## src/rtl/ahb_wdt.sv

```systemverilog
// AHB-Lite watchdog: zero-wait register file, interrupt on first expiry, reset pulse on second.
// Optional WDT_PRESCALER_EN adds the PRESC register (offset 0x18) and a tick prescaler.
module ahb_wdt #(
  parameter int unsigned ADDR_W    = 8,
  parameter int unsigned RST_PULSE = 16,
  parameter logic [31:0] LOAD_INIT = 32'hFFFF_FFFF
) (
  input  logic        sys_clk,
  input  logic        sys_resetn,
  input  logic        hsel,
  input  logic [31:0] haddr,
  input  logic [1:0]  htrans,
  input  logic        hwrite,
  input  logic [2:0]  hsize,
  input  logic [31:0] hwdata,
  input  logic        hready,
  output logic        hreadyout,
  output logic        hresp,
  output logic [31:0] hrdata,
  output logic        wdt_int,
  output logic        wdt_rst_req
);

  localparam int unsigned RCNT_W = (RST_PULSE > 1) ? $clog2(RST_PULSE) : 1;
  localparam logic [31:0] KICK_KEY   = 32'h5A5A_A5A5;
  localparam logic [31:0] UNLOCK_KEY = 32'h1ACC_E551;
  localparam logic [ADDR_W-1:0] OFF_CTRL   = ADDR_W'(8'h00);
  localparam logic [ADDR_W-1:0] OFF_LOAD   = ADDR_W'(8'h04);
  localparam logic [ADDR_W-1:0] OFF_VALUE  = ADDR_W'(8'h08);
  localparam logic [ADDR_W-1:0] OFF_KEY    = ADDR_W'(8'h0C);
  localparam logic [ADDR_W-1:0] OFF_STATUS = ADDR_W'(8'h10);
  localparam logic [ADDR_W-1:0] OFF_LOCK   = ADDR_W'(8'h14);
  localparam logic [ADDR_W-1:0] OFF_PRESC  = ADDR_W'(8'h18);

  typedef enum logic [1:0] {BUS_IDLE, BUS_ERR1, BUS_ERR2} bus_state_t;
  typedef enum logic [1:0] {WD_IDLE, WD_COUNT, WD_WARN, WD_RESET} wd_state_t;

  bus_state_t        r_bus_st;
  wd_state_t         r_wd_st;
  logic              r_dp_wr;
  logic [ADDR_W-1:0] r_dp_off;
  logic [2:0]        r_ctrl;
  logic [31:0]       r_load;
  logic [31:0]       r_value;
  logic              r_int;
  logic              r_locked;
  logic [RCNT_W-1:0] r_rst_cnt;

  logic [ADDR_W-1:0] w_off;
  logic              w_accept, w_mapped, w_err;
  logic              w_wr_ctrl, w_wr_load, w_wr_lock, w_kick, w_w1c;
  logic [2:0]        w_ctrl_nxt;
  logic [31:0]       w_load_nxt;
  logic              w_locked_nxt;
  logic              w_en_rise, w_en_fall, w_active, w_tick, w_expire;
  logic              w_int_set, w_pulse_end, w_int_nxt;
  logic [31:0]       w_rdata;
  logic              w_unused;

  assign w_unused = ^{haddr[31:ADDR_W], htrans[0]};

  assign w_off    = haddr[ADDR_W-1:0];
  assign w_accept = hsel & htrans[1] & hready;
  assign w_err    = (hsize != 3'b010) | ~w_mapped | (hwrite & (w_off == OFF_VALUE));

  always_comb begin
    w_mapped = 1'b0;
    case (w_off)
      OFF_CTRL, OFF_LOAD, OFF_VALUE, OFF_KEY, OFF_STATUS, OFF_LOCK: w_mapped = 1'b1;
`ifdef WDT_PRESCALER_EN
      OFF_PRESC: w_mapped = 1'b1;
`endif
      default: w_mapped = 1'b0;
    endcase
  end

  // Data-phase write decode; lock gates only the configuration registers.
  assign w_wr_ctrl    = r_dp_wr & (r_dp_off == OFF_CTRL) & ~r_locked;
  assign w_wr_load    = r_dp_wr & (r_dp_off == OFF_LOAD) & ~r_locked;
  assign w_wr_lock    = r_dp_wr & (r_dp_off == OFF_LOCK);
  assign w_kick       = r_dp_wr & (r_dp_off == OFF_KEY) & (hwdata == KICK_KEY);
  assign w_w1c        = r_dp_wr & (r_dp_off == OFF_STATUS) & hwdata[0];
  assign w_ctrl_nxt   = w_wr_ctrl ? hwdata[2:0] : r_ctrl;
  assign w_load_nxt   = w_wr_load ? hwdata : r_load;
  assign w_locked_nxt = w_wr_lock ? (hwdata != UNLOCK_KEY) : r_locked;

  assign w_en_rise   = w_ctrl_nxt[0] & ~r_ctrl[0];
  assign w_en_fall   = r_ctrl[0] & ~w_ctrl_nxt[0];
  assign w_active    = (r_wd_st == WD_COUNT) | (r_wd_st == WD_WARN);
  assign w_expire    = w_active & ~w_en_fall & ~w_kick & w_tick & (r_value == '0);
  assign w_int_set   = w_expire & ((r_wd_st == WD_COUNT) | ~r_ctrl[1]);
  assign w_pulse_end = (r_wd_st == WD_RESET) & (r_rst_cnt == '0) & ~w_en_fall;
  assign w_int_nxt   = w_int_set | (r_int & ~w_w1c & ~w_pulse_end);

`ifdef WDT_PRESCALER_EN
  logic        w_wr_presc;
  logic [15:0] w_presc_nxt;
  logic [15:0] r_presc, r_pcnt;
  assign w_wr_presc  = r_dp_wr & (r_dp_off == OFF_PRESC) & ~r_locked;
  assign w_presc_nxt = w_wr_presc ? hwdata[15:0] : r_presc;
  // >= keeps the tick alive if PRESC is lowered below the running count.
  assign w_tick      = (r_pcnt >= r_presc);

  always_ff @(posedge sys_clk or negedge sys_resetn) begin
    if (!sys_resetn) begin
      r_presc <= '0;
      r_pcnt  <= '0;
    end else begin
      r_presc <= w_presc_nxt;
      if (w_tick | w_kick | w_en_rise | w_pulse_end) r_pcnt <= '0;
      else                                           r_pcnt <= r_pcnt + 16'd1;
    end
  end
`else
  assign w_tick = 1'b1;
`endif

  // VALUE/STATUS read their state at the address phase; config registers forward the in-flight write.
  always_comb begin
    w_rdata = '0;
    case (w_off)
      OFF_CTRL:   w_rdata = 32'(w_ctrl_nxt);
      OFF_LOAD:   w_rdata = w_load_nxt;
      OFF_VALUE:  w_rdata = r_value;
      OFF_STATUS: w_rdata = 32'(r_int);
      OFF_LOCK:   w_rdata = 32'(w_locked_nxt);
`ifdef WDT_PRESCALER_EN
      OFF_PRESC:  w_rdata = 32'(w_presc_nxt);
`endif
      default:    w_rdata = '0;
    endcase
  end

  // Bus response FSM: OKAY in one cycle, ERROR as the two-cycle sequence.
  always_ff @(posedge sys_clk or negedge sys_resetn) begin
    if (!sys_resetn) begin
      r_bus_st  <= BUS_IDLE;
      hreadyout <= 1'b1;
      hresp     <= 1'b0;
      hrdata    <= '0;
      r_dp_wr   <= 1'b0;
      r_dp_off  <= '0;
    end else begin
      r_dp_wr <= 1'b0;
      hrdata  <= '0;
      case (r_bus_st)
        BUS_ERR1: begin
          r_bus_st  <= BUS_ERR2;
          hreadyout <= 1'b1;
          hresp     <= 1'b1;
        end
        default: begin
          if (w_accept & w_err) begin
            r_bus_st  <= BUS_ERR1;
            hreadyout <= 1'b0;
            hresp     <= 1'b1;
          end else begin
            r_bus_st  <= BUS_IDLE;
            hreadyout <= 1'b1;
            hresp     <= 1'b0;
            if (w_accept) begin
              r_dp_wr  <= hwrite;
              r_dp_off <= w_off;
              if (!hwrite) hrdata <= w_rdata;
            end
          end
        end
      endcase
    end
  end

  always_ff @(posedge sys_clk or negedge sys_resetn) begin
    if (!sys_resetn) begin
      r_ctrl   <= '0;
      r_load   <= LOAD_INIT;
      r_locked <= 1'b0;
      r_int    <= 1'b0;
      wdt_int  <= 1'b0;
    end else begin
      r_ctrl   <= w_ctrl_nxt;
      r_load   <= w_load_nxt;
      r_locked <= w_locked_nxt;
      r_int    <= w_int_nxt;
      wdt_int  <= w_int_nxt & w_ctrl_nxt[2];
    end
  end

  // Watchdog FSM; disabling wins over everything, kick wins over expiry.
  always_ff @(posedge sys_clk or negedge sys_resetn) begin
    if (!sys_resetn) begin
      r_wd_st     <= WD_IDLE;
      r_value     <= LOAD_INIT;
      r_rst_cnt   <= '0;
      wdt_rst_req <= 1'b0;
    end else if (w_en_fall) begin
      r_wd_st     <= WD_IDLE;
      wdt_rst_req <= 1'b0;
    end else if (w_en_rise) begin
      r_wd_st <= WD_COUNT;
      r_value <= r_load;
    end else begin
      case (r_wd_st)
        WD_COUNT, WD_WARN: begin
          if (w_kick) begin
            r_value <= r_load;
            r_wd_st <= WD_COUNT;
          end else if (w_tick) begin
            if (r_value != '0) begin
              r_value <= r_value - 32'd1;
            end else if (r_wd_st == WD_COUNT) begin
              r_value <= r_load;
              r_wd_st <= WD_WARN;
            end else if (r_ctrl[1]) begin
              r_wd_st     <= WD_RESET;
              wdt_rst_req <= 1'b1;
              r_rst_cnt   <= RCNT_W'(RST_PULSE - 1);
            end else begin
              r_value <= r_load;
            end
          end
        end
        WD_RESET: begin
          if (r_rst_cnt == '0) begin
            wdt_rst_req <= 1'b0;
            r_value     <= r_load;
            r_wd_st     <= WD_COUNT;
          end else begin
            r_rst_cnt <= r_rst_cnt - RCNT_W'(1);
          end
        end
        default: ;
      endcase
    end
  end

endmodule

```

## config.mk

```make
export PLATFORM = ihp-sg13g2
export DESIGN_NAME = ahb_wdt
export DESIGN_NICKNAME = d
export VERILOG_FILES = /design/src/rtl/ahb_wdt.sv
export SDC_FILE = /design/constraint.sdc
export NUM_CORES = 1
export LEC_CHECK = 0
export BUFFER_PORTS_ARGS = -buffer_cell sg13g2_buf_2
export CAP_MARGIN = 20
export CORE_ASPECT_RATIO = 0.9
export CORE_MARGIN = 20
export CORE_UTILIZATION = 42
export CTS_CLUSTER_SIZE = 6
export DETAILED_ROUTE_END_ITERATION = 6
export SETUP_SLACK_MARGIN = 0.4
export SLEW_MARGIN = 10
export SYNTH_ARGS = -nofsm -noshare
export SYNTH_HDL_FRONTEND = slang
export SYNTH_SLANG_ARGS = --single-unit
```

## constraint.sdc

```tcl
create_clock -name sys_clk -period 1.9 [get_ports sys_clk]
set_input_delay 0.095 -clock sys_clk [delete_from_list [all_inputs] [get_ports sys_clk]]
set_output_delay 0.095 -clock sys_clk [all_outputs]
set_load 0.005 [all_outputs]
```

Yosys cells after proc, flatten, opt, wreduce, memory -nomap -nowiden
Index checks and enable logic that the tools add are counted.
{"block": "totals", "ff_bits": 122, "word_cells": 153, "out_inout_bits": 36}
{"block": "op_classes", "n_mux": 47, "n_reduce_logical": 16, "eq_ne": 32, "n_addsub": 2, "bitwise_logic": 41}
{"operator": "$mux W32", "n": 11}
{"operator": "$pmux W32 S5", "n": 1}
{"operator": "$pmux W32 S2", "n": 1}
{"operator": "$eq A32 B31 Y1 const B", "n": 1}
{"operator": "$eq A8 B5 Y1 const B", "n": 4}
{"operator": "$logic_not A32 Y1", "n": 1}
{"operator": "$ne A32 B29 Y1 const B", "n": 1}
{"operator": "$reduce_bool A32 Y1", "n": 1}
{"operator": "$sub A32 B1 Y32 const B", "n": 1}
{"operator": "$and A1 B1 Y1", "n": 24}
{"operator": "$eq A8 B4 Y1 const B", "n": 3}
{"operator": "$mux W4", "n": 5}
{"operator": "$mux W1", "n": 17}
{"operator": "$eq A8 B3 Y1 const B", "n": 2}
{"operator": "$logic_not A8 Y1", "n": 2}
{"operator": "$mux W2", "n": 8}
{"operator": "$ne A3 B3 Y1 const B", "n": 4}
{"operator": "$ne A6 B6 Y1 const B", "n": 2}
{"operator": "$not A1 Y1", "n": 12}
{"operator": "$ne A2 B2 Y1 const B", "n": 5}
{"operator": "$ne A3 B2 Y1 const B", "n": 3}
{"operator": "$pmux W4 S2", "n": 1}
{"operator": "$reduce_and A4 Y1", "n": 2}
{"operator": "$reduce_and A8 Y1", "n": 1}
{"operator": "other kinds (18)", "n": 25}

Longest topological paths before layout
Gate-level depths: netlist of the first run.
{"block": "logic_depth", "word_depth": 13, "ltp_mapped": 13, "mapped_depth_nobuf": 7}

Least setup slack after synthesis of the first run
OpenSTA, ideal clock, no wires.
{"block": "synth_timing", "kind": "flip-flop to flip-flop", "start": "register r_value[0]", "end": "register r_value[31]", "synth_period_minus_slack_ns": 1.502, "stages_incl_launch_ff": 12, "path_buffers": 5, "slack_ns": 0.398, "arrival_ns": 1.364, "required_time_ns": 1.762, "path_cell_list": "dfrbpq_1 buf_8 and4_1 buf_2 nand4_1 buf_4 nor3_2 and4_1 a21oi_2 buf_8 buf_16 a221oi_1"}
{"block": "synth_between", "elab_chain_len": 5, "elab_cells_between_ends": 8, "classes_between": "1 x add/sub; 1 x eq/ne; 4 x mux; 2 x reduce/logical"}
{"element": "start, declared", "line": "44", "rtl": "logic [31:0] r_value;"}
{"element": "start signal, assigned", "line": "200", "rtl": "r_value <= r_load;"}
{"element": "start signal, assigned", "line": "205", "rtl": "r_value <= r_load;"}
{"element": "start signal, assigned", "line": "209", "rtl": "r_value <= r_value - 32'd1;"}
{"element": "$sub A32 B1 Y32 or $reduce_bool A32 Y1 (tied branches)", "line": "209, 208"}
{"element": "$mux W32", "line": "208", "rtl": "if (r_value != '0) begin"}
{"element": "$mux W32", "line": "204", "rtl": "if (w_kick) begin"}
{"element": "$pmux W32 S2", "line": "202", "rtl": "case (r_wd_st)"}
{"element": "$mux W32", "line": "198", "rtl": "end else if (w_en_rise) begin"}
Parallel ways exist; a longest one is shown, timed or not.
A chain may end at the register's enable or synchronous reset.

Worst setup path after layout of the first run
{"block": "layout_timing", "start": "input hwdata[16]", "end": "register r_value[17]"}
{"block": "layout_between", "elab_chain_len": 5, "elab_cells_between_ends": 7, "classes_between": "2 x eq/ne; 3 x mux; 1 x bitwise; 1 x reduce/logical"}
{"element": "start, declared", "line": "15", "rtl": "input logic [31:0] hwdata,"}
{"element": "$eq A32 B31 Y1 (*)", "line": "81", "rtl": "assign w_kick = r_dp_wr & (r_dp_off == OFF_KEY) & (hwdata == KICK_KEY);"}
{"element": "$and A1 B1 Y1 (*)", "line": "81"}
{"element": "$mux W32", "line": "204"}
{"element": "$pmux W32 S2", "line": "202"}
{"element": "$mux W32", "line": "198"}
Mark *: on every way between the ends. The rest lies on a longest branch, timed or not.

==> results of run 1 <==
-- worst register-to-register path, stage delays in order, from the launching register on --
cell	delay, ns
dfrbpq_2	0.20
nand4_1	0.13
buf_4	0.12
or4_1	0.21
buf_1	0.09
nor3_2	0.09
and4_1	0.18
a21oi_2	0.10
buf_8	0.12
buf_8	0.08
o21ai_1	0.04
a22oi_1	0.10
-- power by group through the flow --
| stage | sequential (µW) | combinational, µW | clock (µW) |
|---|---|---|---|
| final | 3760 | 483 | 3490 |
| after detailed placement | 3770 | 381 | 0 |
| after CTS | 3750 | 447 | 3510 |
| after floorplan | 3740 | 236 | 0 |
| after global routing | 3780 | 534 | 3660 |
| after global placement | 3770 | 375 | 0 |
-- through the flow --
stage | area [µm²] | total power (µW) | worst slack [ns] | hold WS [ns]
final | 15700 | 7740 | 0.311 | 0.0132
after global routing | 15700 | 7970 | 0.231 | 0.0111
after detailed placement | 12800 | 4150 | 0.187 | 0.262
after floorplan | 11800 | 3970 | 0.407 | 0.182
after CTS | 15200 | 7710 | 0.364 | 0.000971
after global placement | 12800 | 4140 | 0.224 | 0.260
-- cells in the mapped netlist (16+ instances only) --
cell type | number | share of area, %
dfrbpq_1 | 122 | 51
nor2_1 | 114 | 7.0
a21oi_1 | 79 | 6.1
inv_1 | 76 | 3.5
o21ai_1 | 64 | 4.9
nand3_1 | 34 | 2.6
a22oi_1 | 33 | 3.0
buf_1 | 28 | 1.7
nand4_1 | 25 | 2.3
nor3_1 | 22 | 1.7
nor2b_1 | 21 | 1.6
and2_1 | 16 | 1.2
-- kinds of logic (layout without fill, tap and decap cells) --
kind of cell | after synthesis | count (layout)
AOI/OAI and AO/OA | 191 | 191
xor gates and xnor gates | 1 | 1
buffers and inverters | 132 | 401
DFF | 122 | 122
muxes | 7 | 7
and+or+nand+nor | 308 | 308
-- state kept, by name (all words and copies together), names as in the netlist, 2 cells and up --
signal     count
r_load        32
r_value       32
r_wd_st        2
hrdata        32
r_rst_cnt      4
r_ctrl         3
r_dp_off       8
r_bus_st       2
-- final timing paths --
kind	startpoint	end	slack, ns	depth (start not counted)
min	hsel	r_dp_wr	0.01	4
max in group asynchronous	sys_resetn	r_load[21]	0.88	5
min reg2reg	r_bus_st[1]	r_bus_st[1]	0.26	1
max	hwdata[16]	r_value[17]	0.31	12
min in group asynchronous	sys_resetn	r_dp_off[6]	0.35	2
max reg2reg	r_value[10]	r_value[17]	0.33	11
-- repair_timing --
action / CTS / global route
hold endpoints to repair: 36 / 1
pin swaps: 18 / 44
cloned: 0 / 0
setup endpoints to repair: 52 / 57
setup buffers: 26 / 25
resized for setup: 41 / 48
hold buffers: 35 / 1
-- metal layers --
layer / vias up / global-route usage (%) / wire length (µm)
Metal5: - / 0 / 89
Metal4: 12 / 0.333 / 1420
Metal3: 227 / 14.9 / 13300
Metal2: 2927 / 20.9 / 14200
Metal1: 3262 / - / -
-- cell type report --
class | count | share of cell area, %
sequential | 122 | 38.2
multi-input combinational | 507 | 31.4
timing repair buffer | 270 | 18.0
clock buffer | 49 | 9.57
inverter | 76 | 2.63
clock inverter | 6 | 0.208
==> impl_metrics.tcl, run 1 <==
set metrics [dict create \
    drv_slew 0 \
    slowest_stage "dlygate4sd3_1" \
    dieArea_um2 43200 \
    grt_pass1_wl_um 43800 \
    power_density_nw_per_um2 492 \
    fin_setup_tns_ns 0 \
    timing.hold.worst.class "in2reg" \
    netlist_instances 761 \
    synth-main-ff-cell "dfrbpq_1" \
    clk-insertion-delay-late_ns 0.37 \
    synth_compound_area_share_pct 15.7 \
    arrival_ns 1.82 \
    dp_hpwl_um 20900 \
    synthSimpleGateAreaFrac_pct 23.9 \
    muxShareOfSynthArea_pct 1.08 \
    dr.pass1.iters 5 \
    grt_max_degree 17 \
    fill_cells 1463 \
    p_switching_uw 1340 \
    start_util_pct 43.3 \
    crit_chain "dlygate4sd3_1 -> buf_2 -> nor2b_1 -> nand4_1 -> or3_1 -> or2_2 -> buf_2 -> a21oi_2 -> buf_8 -> buf_8 -> o21ai_1 -> a22oi_1" \
    crit_fanout 7 \
    syn2layout_area_growth_pct 33.1 \
    drcViolationCount 0 \
    cts.sinks 122 \
    synth.distinct_cells 34 \
    tightest_slew_ns 0.361 \
    placed_cells 888 \
    ir_worst_vdd_mv 8.56 \
    cap_violations 0 \
    core-area_um2 27300 \
    grt_pass1_vias 6497 \
    clkPwrFrac_pct 45.1 \
    post_drt_wl_per_cell_um 28.2 \
    internal_power_uw 6390 \
    multiInputGateArea_um2 4940 \
    die_w_um 217 \
    cp_num_buf_inv 5 \
    grt_overflow 0 \
    min_period_ns 1.59 \
    synth_xor_area_share_pct 0.123 \
    syn_avg_cell_area_um2 15.5 \
    rows 41 \
    final_common_cell "buf_2" \
    drv_fanout 1 \
    clkTransAtPathRegs_ns 0.02 \
    cpPeakStageDelay_ns 0.36 \
    fmax_mhz 629 \
    drt-initial-drc-count 316 \
    grt_usage_pct 8.84 \
    p_leak_uw 0.841 \
    failed_checks "fanout limit" \
    finish.net_count 1100 \
    drive_above_1_share_pct 23.3 \
    ant_nets 0 \
    ys_warn_count 1 \
    h-tree-depth 5 \
    required_ns 2.13 \
    antenna_found_initial 0 \
    gp_congestion 0.569 \
    relSlewSlack_pct 85.6 \
    root_buffer "buf_8" \
    synth_comb_area_leader "simple AND/OR/NAND/NOR gates" \
    dieHeight_um 199 \
    synth_seq_area_share_pct 50.6 \
    dr_total_vias 6428 \
    syn_area_um2 11800 \
    viasPerCell 6.24 \
    final_util_pct 57.6 \
    finalClockSkew_ns 0.00437 \
    hold_viol 0 \
    tritoncts.num_buffers 49 \
    final_cell_mix "buf_2, nor2_1, dfrbpq_1, buf_1, inv_1" \
    taps 0 \
    syn_nets 835 \
    pwr-share-comb_pct 6.2 \
    rsz0062_at_grt "true" \
    diodes 0 \
    cts_tree "built" \
    setup_viol 0 \
    ys_ff_latch 122 \
    critPathLaunchType "input pin" \
    layout.area.seq_um2 6000 \
    cts_buffer_depth 3 \
    ioPinCount 110 \
    fin_cells 1030 \
    status "finished, violations left" \
    drt-total-wl_um 29000 \
    critPathKind "in2reg" \
    p_sw_share_pct 17.4 \
    critical-path-top-delay-family "buffers and inverters" \
    fin_crit_sh_pct 83.6 \
    sequentialPowerShare_pct 48.6 \
    endpoint_kind "flop" \
    port_buffers 84 \
]
Power figures use the tool's default switching activity.
==> run 2, diff against run 1 <==
- clock period: 1.9 -> 1.55 ns (I/O delays scaled with it)
==> run 2 against run 1 <==
The run ends with fanout limit, setup timing unresolved. Worst hold slack better by 0.0072 ns. Flip-flop and latch count stayed put. Clock skew is 0.0032 ns higher. Sequential share of layout area is 4.8 points lower.
==> impl_metrics.tcl, run 2 (synthesis results as in run 1) <==
set metrics [dict create \
    fin_area_um2 18000 \
    timing.hold.worst.class "in2reg" \
    dr_total_vias 7032 \
    r2r_cells 11 \
    syn2layout_area_growth_pct 52.0 \
    cp_num_buf_inv 4 \
    ant_nets 0 \
    drive_above_1_share_pct 35.1 \
    dr.pass1.iters 5 \
    viasPerCell 6.18 \
    crit_fanout 7 \
    cap_violations 0 \
    min_period_ns 1.62 \
    antenna_found_initial 0 \
    cts_buffer_depth 3 \
    crit_start "r_value[7]" \
    root_buffer "buf_8" \
    endpoint_kind "flop" \
    final_cell_mix "buf_1, buf_2, dfrbpq_1, inv_1" \
    required_ns 1.80 \
    drv_fanout 1 \
    hold_viol 0 \
    reg.largest.list "hrdata (32), r_load (32), r_value (32)" \
    post_drt_wl_per_cell_um 28.8 \
    reg2reg_slack_ns -0.07 \
    drt-total-wl_um 32700 \
    dp_hpwl_um 21600 \
    worstReg2RegStart "r_value[7]" \
    drt-initial-drc-count 513 \
    arrival_ns 1.87 \
    grt_pass1_wl_um 48500 \
    fin_crit_sh_pct 105 \
    critPathKind "reg2reg" \
    tightest_slew_ns 0.344 \
    cp_num_cells 11 \
    grt_overflow 0 \
    grt_pass1_vias 6925 \
    clk-insertion-delay-late_ns 0.37 \
    power_density_nw_per_um2 536 \
    rows 41 \
    grt_max_degree 17 \
    clkTransAtPathRegs_ns 0.03 \
    port_buffers 84 \
    failed_checks "fanout limit, setup timing" \
    placed_area_um2 13600 \
    fmax_mhz 616 \
    critPathLaunchType "flop" \
    setup_viol 32 \
    cts_tree "built" \
    drcViolationCount 0 \
    taps 0 \
    drv_slew 0 \
    hold_slack_ns 0.0204 \
    r2r_end "r_value[16]" \
    diodes 0 \
    relSlewSlack_pct 86.3 \
    core-area_um2 27300 \
    final_common_cell "buf_1" \
    fill_cells 1283 \
    die_w_um 217 \
    tritoncts.num_buffers 49 \
    fin_ws_ns -0.0739 \
    gp_congestion 0.544 \
    cpPeakStageDelay_ns 0.22 \
    ioPinCount 110 \
    h-tree-depth 5 \
    crit_chain "nand4_1 -> buf_4 -> or4_1 -> nor3_2 -> and4_1 -> a21oi_2 -> buf_8 -> buf_16 -> buf_1 -> o21ai_1 -> a22oi_1" \
    rsz0062_at_grt "true" \
    dieHeight_um 199 \
    cts.sinks 122 \
    grt_usage_pct 9.93 \
    ir_worst_vdd_mv 12.0 \
    dieArea_um2 43200 \
    finalClockSkew_ns 0.00758 \
    final_util_pct 65.8 \
    finish.net_count 1208 \
    critPathCapture "r_value[16]" \
    status "finished, violations left" \
    start_util_pct 43.3 \
    critical-path-top-delay-family "simple AND/OR/NAND/NOR gates" \
    p_leak_uw 0.753 \
    slowest_stage "and4_1" \
    fin_setup_tns_ns -0.920 \
]
## run 2: per-stage QoR
stage,setup slack [ns],total power [µW],instances
3_3_place_gp,-0.0114,5140,950
2_1_floorplan,0.104,4870,761
4_1_cts,0.0521,9560,1107
6_report,-0.0739,9620,1138
3_5_place_dp,-0.0458,5150,950
5_1_grt,-0.148,9890,1138
## run 2: worst min-delay path, stage by stage
cell and delay (ns):
buf_2 0.07, nor2_2 0.04, a21oi_2 0.06, buf_1 0.08, inv_1 0.03
## run 2: repair_timing
| item | in CTS | in global routing |
|---|---|---|
| endpoints found under the setup margin | 102 | 110 |
| endpoints found under the hold margin | 43 | 0 |
| hold buffers | 31 | 0 |
| pin swaps | 99 | 53 |
| resized for setup | 178 | 51 |
| setup buffers | 71 | 31 |
## run 2: worst min path at each step
stage | startpoint | end | slack (ns) | depth (start not counted)
6_report | hwdata[21] | r_load[21] | 0.02 | 5
5_1_grt | hwdata[21] | r_load[21] | 0.003 | 5
4_1_cts | hwdata[21] | r_load[21] | 0.002 | 5
3_5_place_dp | hwrite | r_dp_wr | 0.25 | 2
3_3_place_gp | hwrite | r_dp_wr | 0.24 | 2
2_1_floorplan | hwrite | r_dp_wr | 0.16 | 1
## run 2: area by class of cell
class | count | area (µm²) | share of cell area [%]
clock buffer | 49 | 1500 | 8.38
clock inverter | 6 | 32.7 | 0.182
inverter | 76 | 417 | 2.32
multi-input combinational | 507 | 5500 | 30.6
sequential | 122 | 6000 | 33.4
timing repair buffer | 378 | 4500 | 25.1
## run 2: where the power goes
part / switching [µW] / internal, µW
combinational: 380 / 345
sequential: 119 / 4490
clock: 1230 / 3070
## run 2: per-layer routing
| layer | wire (µm) | GRT usage (%) | vias up |
|---|---|---|---|
| Metal2 | 16700 | 25.2 | 3229 |
| Metal1 | - | - | 3481 |
| Metal3 | 13900 | 15.2 | 312 |
| Metal4 | 2080 | 0.667 | 10 |
| Metal5 | 66 | 0 | - |
==> run 3, diff against run 2 <==
- CORE_MARGIN: 20 -> 18
- HOLD_SLACK_MARGIN: unset -> 0.06
- RECOVER_POWER: unset -> 25
==> run 3 against run 2 <==
Clock-buffer cell count did not move. Die area down 3.8%. Worst setup slack got worse by 0.11 ns. Global-route usage is 0.30 points higher. Worst hold slack better by 0.068 ns. Non-clock buffer count increased by 25. The flow still finishes with violations (fanout limit, setup timing). Via count is 4.6% higher. Sequential power hardly changed. Highest routed layer unchanged. Core utilization rose by 1.6 points. First-iteration DRC count increased by 19%. Register-to-register slack got worse by 0.11 ns. Critical endpoint is now r_value[20]. Sequential share of layout area shrank 0.83 points.
==> impl_metrics.tcl, run 3 (synthesis results as in run 1) <==
set metrics [dict create \
    arrival_ns 1.97 \
    finalClockSkew_ns 0.0278 \
    core-area_um2 27300 \
    gp_congestion 0.527 \
    final_common_cell "buf_1" \
    grt_usage_pct 10.2 \
    antenna_found_initial 0 \
    reg.largest.list "hrdata (32), r_load (32), r_value (32)" \
    endpoint_kind "flop" \
    p_leak_uw 0.748 \
    diodes 0 \
    fin_cells 1163 \
    drcViolationCount 0 \
    finish.net_count 1233 \
    drt-total-wl_um 34100 \
    fill_cells 1187 \
    ir_worst_vdd_mv 7.55 \
    tritoncts.num_buffers 49 \
    cp_num_buf_inv 2 \
    setup_viol 18 \
    failed_checks "fanout limit, setup timing" \
    grt_overflow 0 \
    p_total_uw 9630 \
    grt_max_degree 17 \
    cts_tree "built" \
    h-tree-depth 5 \
    clkTransAtPathRegs_ns 0.03 \
    drv_fanout 1 \
    slowest_stage "nor3_1" \
    ant_nets 0 \
    fin_ws_ns -0.182 \
    tightest_slew_ns 0.364 \
    final_cell_mix "buf_1, dfrbpq_1, buf_2, inv_1, buf_8" \
    cts_buffer_depth 3 \
    layout.area.seq_um2 5990 \
    critical-path-top-delay-family "simple AND/OR/NAND/NOR gates" \
    taps 0 \
    viasPerCell 6.32 \
    min_period_ns 1.73 \
    multiInputGateArea_um2 5520 \
    drt-initial-drc-count 613 \
    clk-insertion-delay-late_ns 0.39 \
    die_w_um 213 \
    dr_total_vias 7352 \
    dieArea_um2 41500 \
    placed_cells 948 \
    port_buffers 84 \
    grt_pass1_vias 7018 \
    crit_chain "buf_1 -> and4_1 -> nand4_1 -> buf_2 -> nor3_2 -> nand3_1 -> nor3_1 -> a21oi_1 -> o21ai_1" \
    grt_pass1_wl_um 48700 \
    cts.sinks 122 \
    cpPeakStageDelay_ns 0.24 \
    dr.pass1.iters 5 \
    drv_slew 0 \
    dieHeight_um 195 \
    fin_area_um2 18400 \
    fin_setup_tns_ns -1.03 \
    timing.hold.worst.class "in2reg" \
    cap_violations 0 \
    critPathLaunchType "flop" \
    hold_viol 0 \
    dp_hpwl_um 21400 \
    fmax_mhz 577 \
    status "finished, violations left" \
    drive_above_1_share_pct 33.7 \
    fin_crit_sh_pct 112 \
    critPathKind "reg2reg" \
    start_util_pct 43.3 \
    crit_fanout 3 \
    rows 41 \
    power_density_nw_per_um2 523 \
    required_ns 1.78 \
    rsz0062_at_grt "true" \
    relSlewSlack_pct 85.5 \
    placed_area_um2 13500 \
    ioPinCount 110 \
    syn2layout_area_growth_pct 55.7 \
    root_buffer "buf_8" \
    post_drt_wl_per_cell_um 29.3 \
]
-- run 3: final timing paths --
kind | slack [ns] | cells after the start | endpoint | start
worst min-delay path | 0.09 | 4 | r_locked | hwdata[23]
worst max register to register | -0.18 | 9 | r_value[20] | r_value[10]
worst max-delay path | -0.18 | 9 | r_value[20] | r_value[10]
worst min register to register | 0.28 | 1 | r_bus_st[1] | r_bus_st[1]
min in group asynchronous | 0.44 | 2 | r_value[26] | sys_resetn
max in group asynchronous | 0.60 | 4 | hrdata[19] | sys_resetn
-- run 3: worst register-to-register path: stages, from the launching register on --
cell	delay, ns
dfrbpq_1	0.18
buf_1	0.11
and4_1	0.23
nand4_1	0.21
buf_2	0.15
nor3_2	0.13
nand3_1	0.15
nor3_1	0.24
a21oi_1	0.08
o21ai_1	0.11
-- run 3: area by class of cell --
cell class | count | area share [%]
clock buffer | 49 | 8.18
clock inverter | 6 | 0.178
inverter | 76 | 2.28
multi-input combinational | 507 | 30.0
sequential | 122 | 32.6
timing repair buffer | 403 | 26.8
-- run 3: power by group --
part | switching (µW) | internal, µW
logic | 393 | 345
registers | 98.7 | 4480
clock network | 1250 | 3070
-- run 3: metal layers --
metal | up-vias | share of wire [%] | wire length (µm) | GRT usage, %
Metal2 | 3402 | 51 | 17400 | 25.2
Metal1 | 3530 | - | - | -
Metal4 | 17 | 6.6 | 2260 | 0.398
Metal3 | 403 | 42 | 14400 | 16.2
Metal5 | - | 0.26 | 90 | 0.0168
-- run 3: what timing repair did --
action                                  CTS  global route
hold buffers                             41             0
endpoints found under the setup margin  106           109
pin swaps                                87            53
resized for setup                       206            48
setup buffers                            81            38
hold endpoints to repair                 70             0
-- run 3: stage by stage --
| step | setup WS, ns | hold slack, ns | utilization (%) |
|---|---|---|---|
| 3_3_place_gp | 0.0181 | 0.255 | 49.5 |
| 5_1_grt | -0.252 | 0.00440 | 67.4 |
| 6_report | -0.182 | 0.0881 | 67.4 |
| 4_1_cts | 0.0505 | 0.0648 | 64.9 |
| 2_1_floorplan | 0.104 | 0.164 | - |
| 3_5_place_dp | -0.0129 | 0.247 | 49.5 |
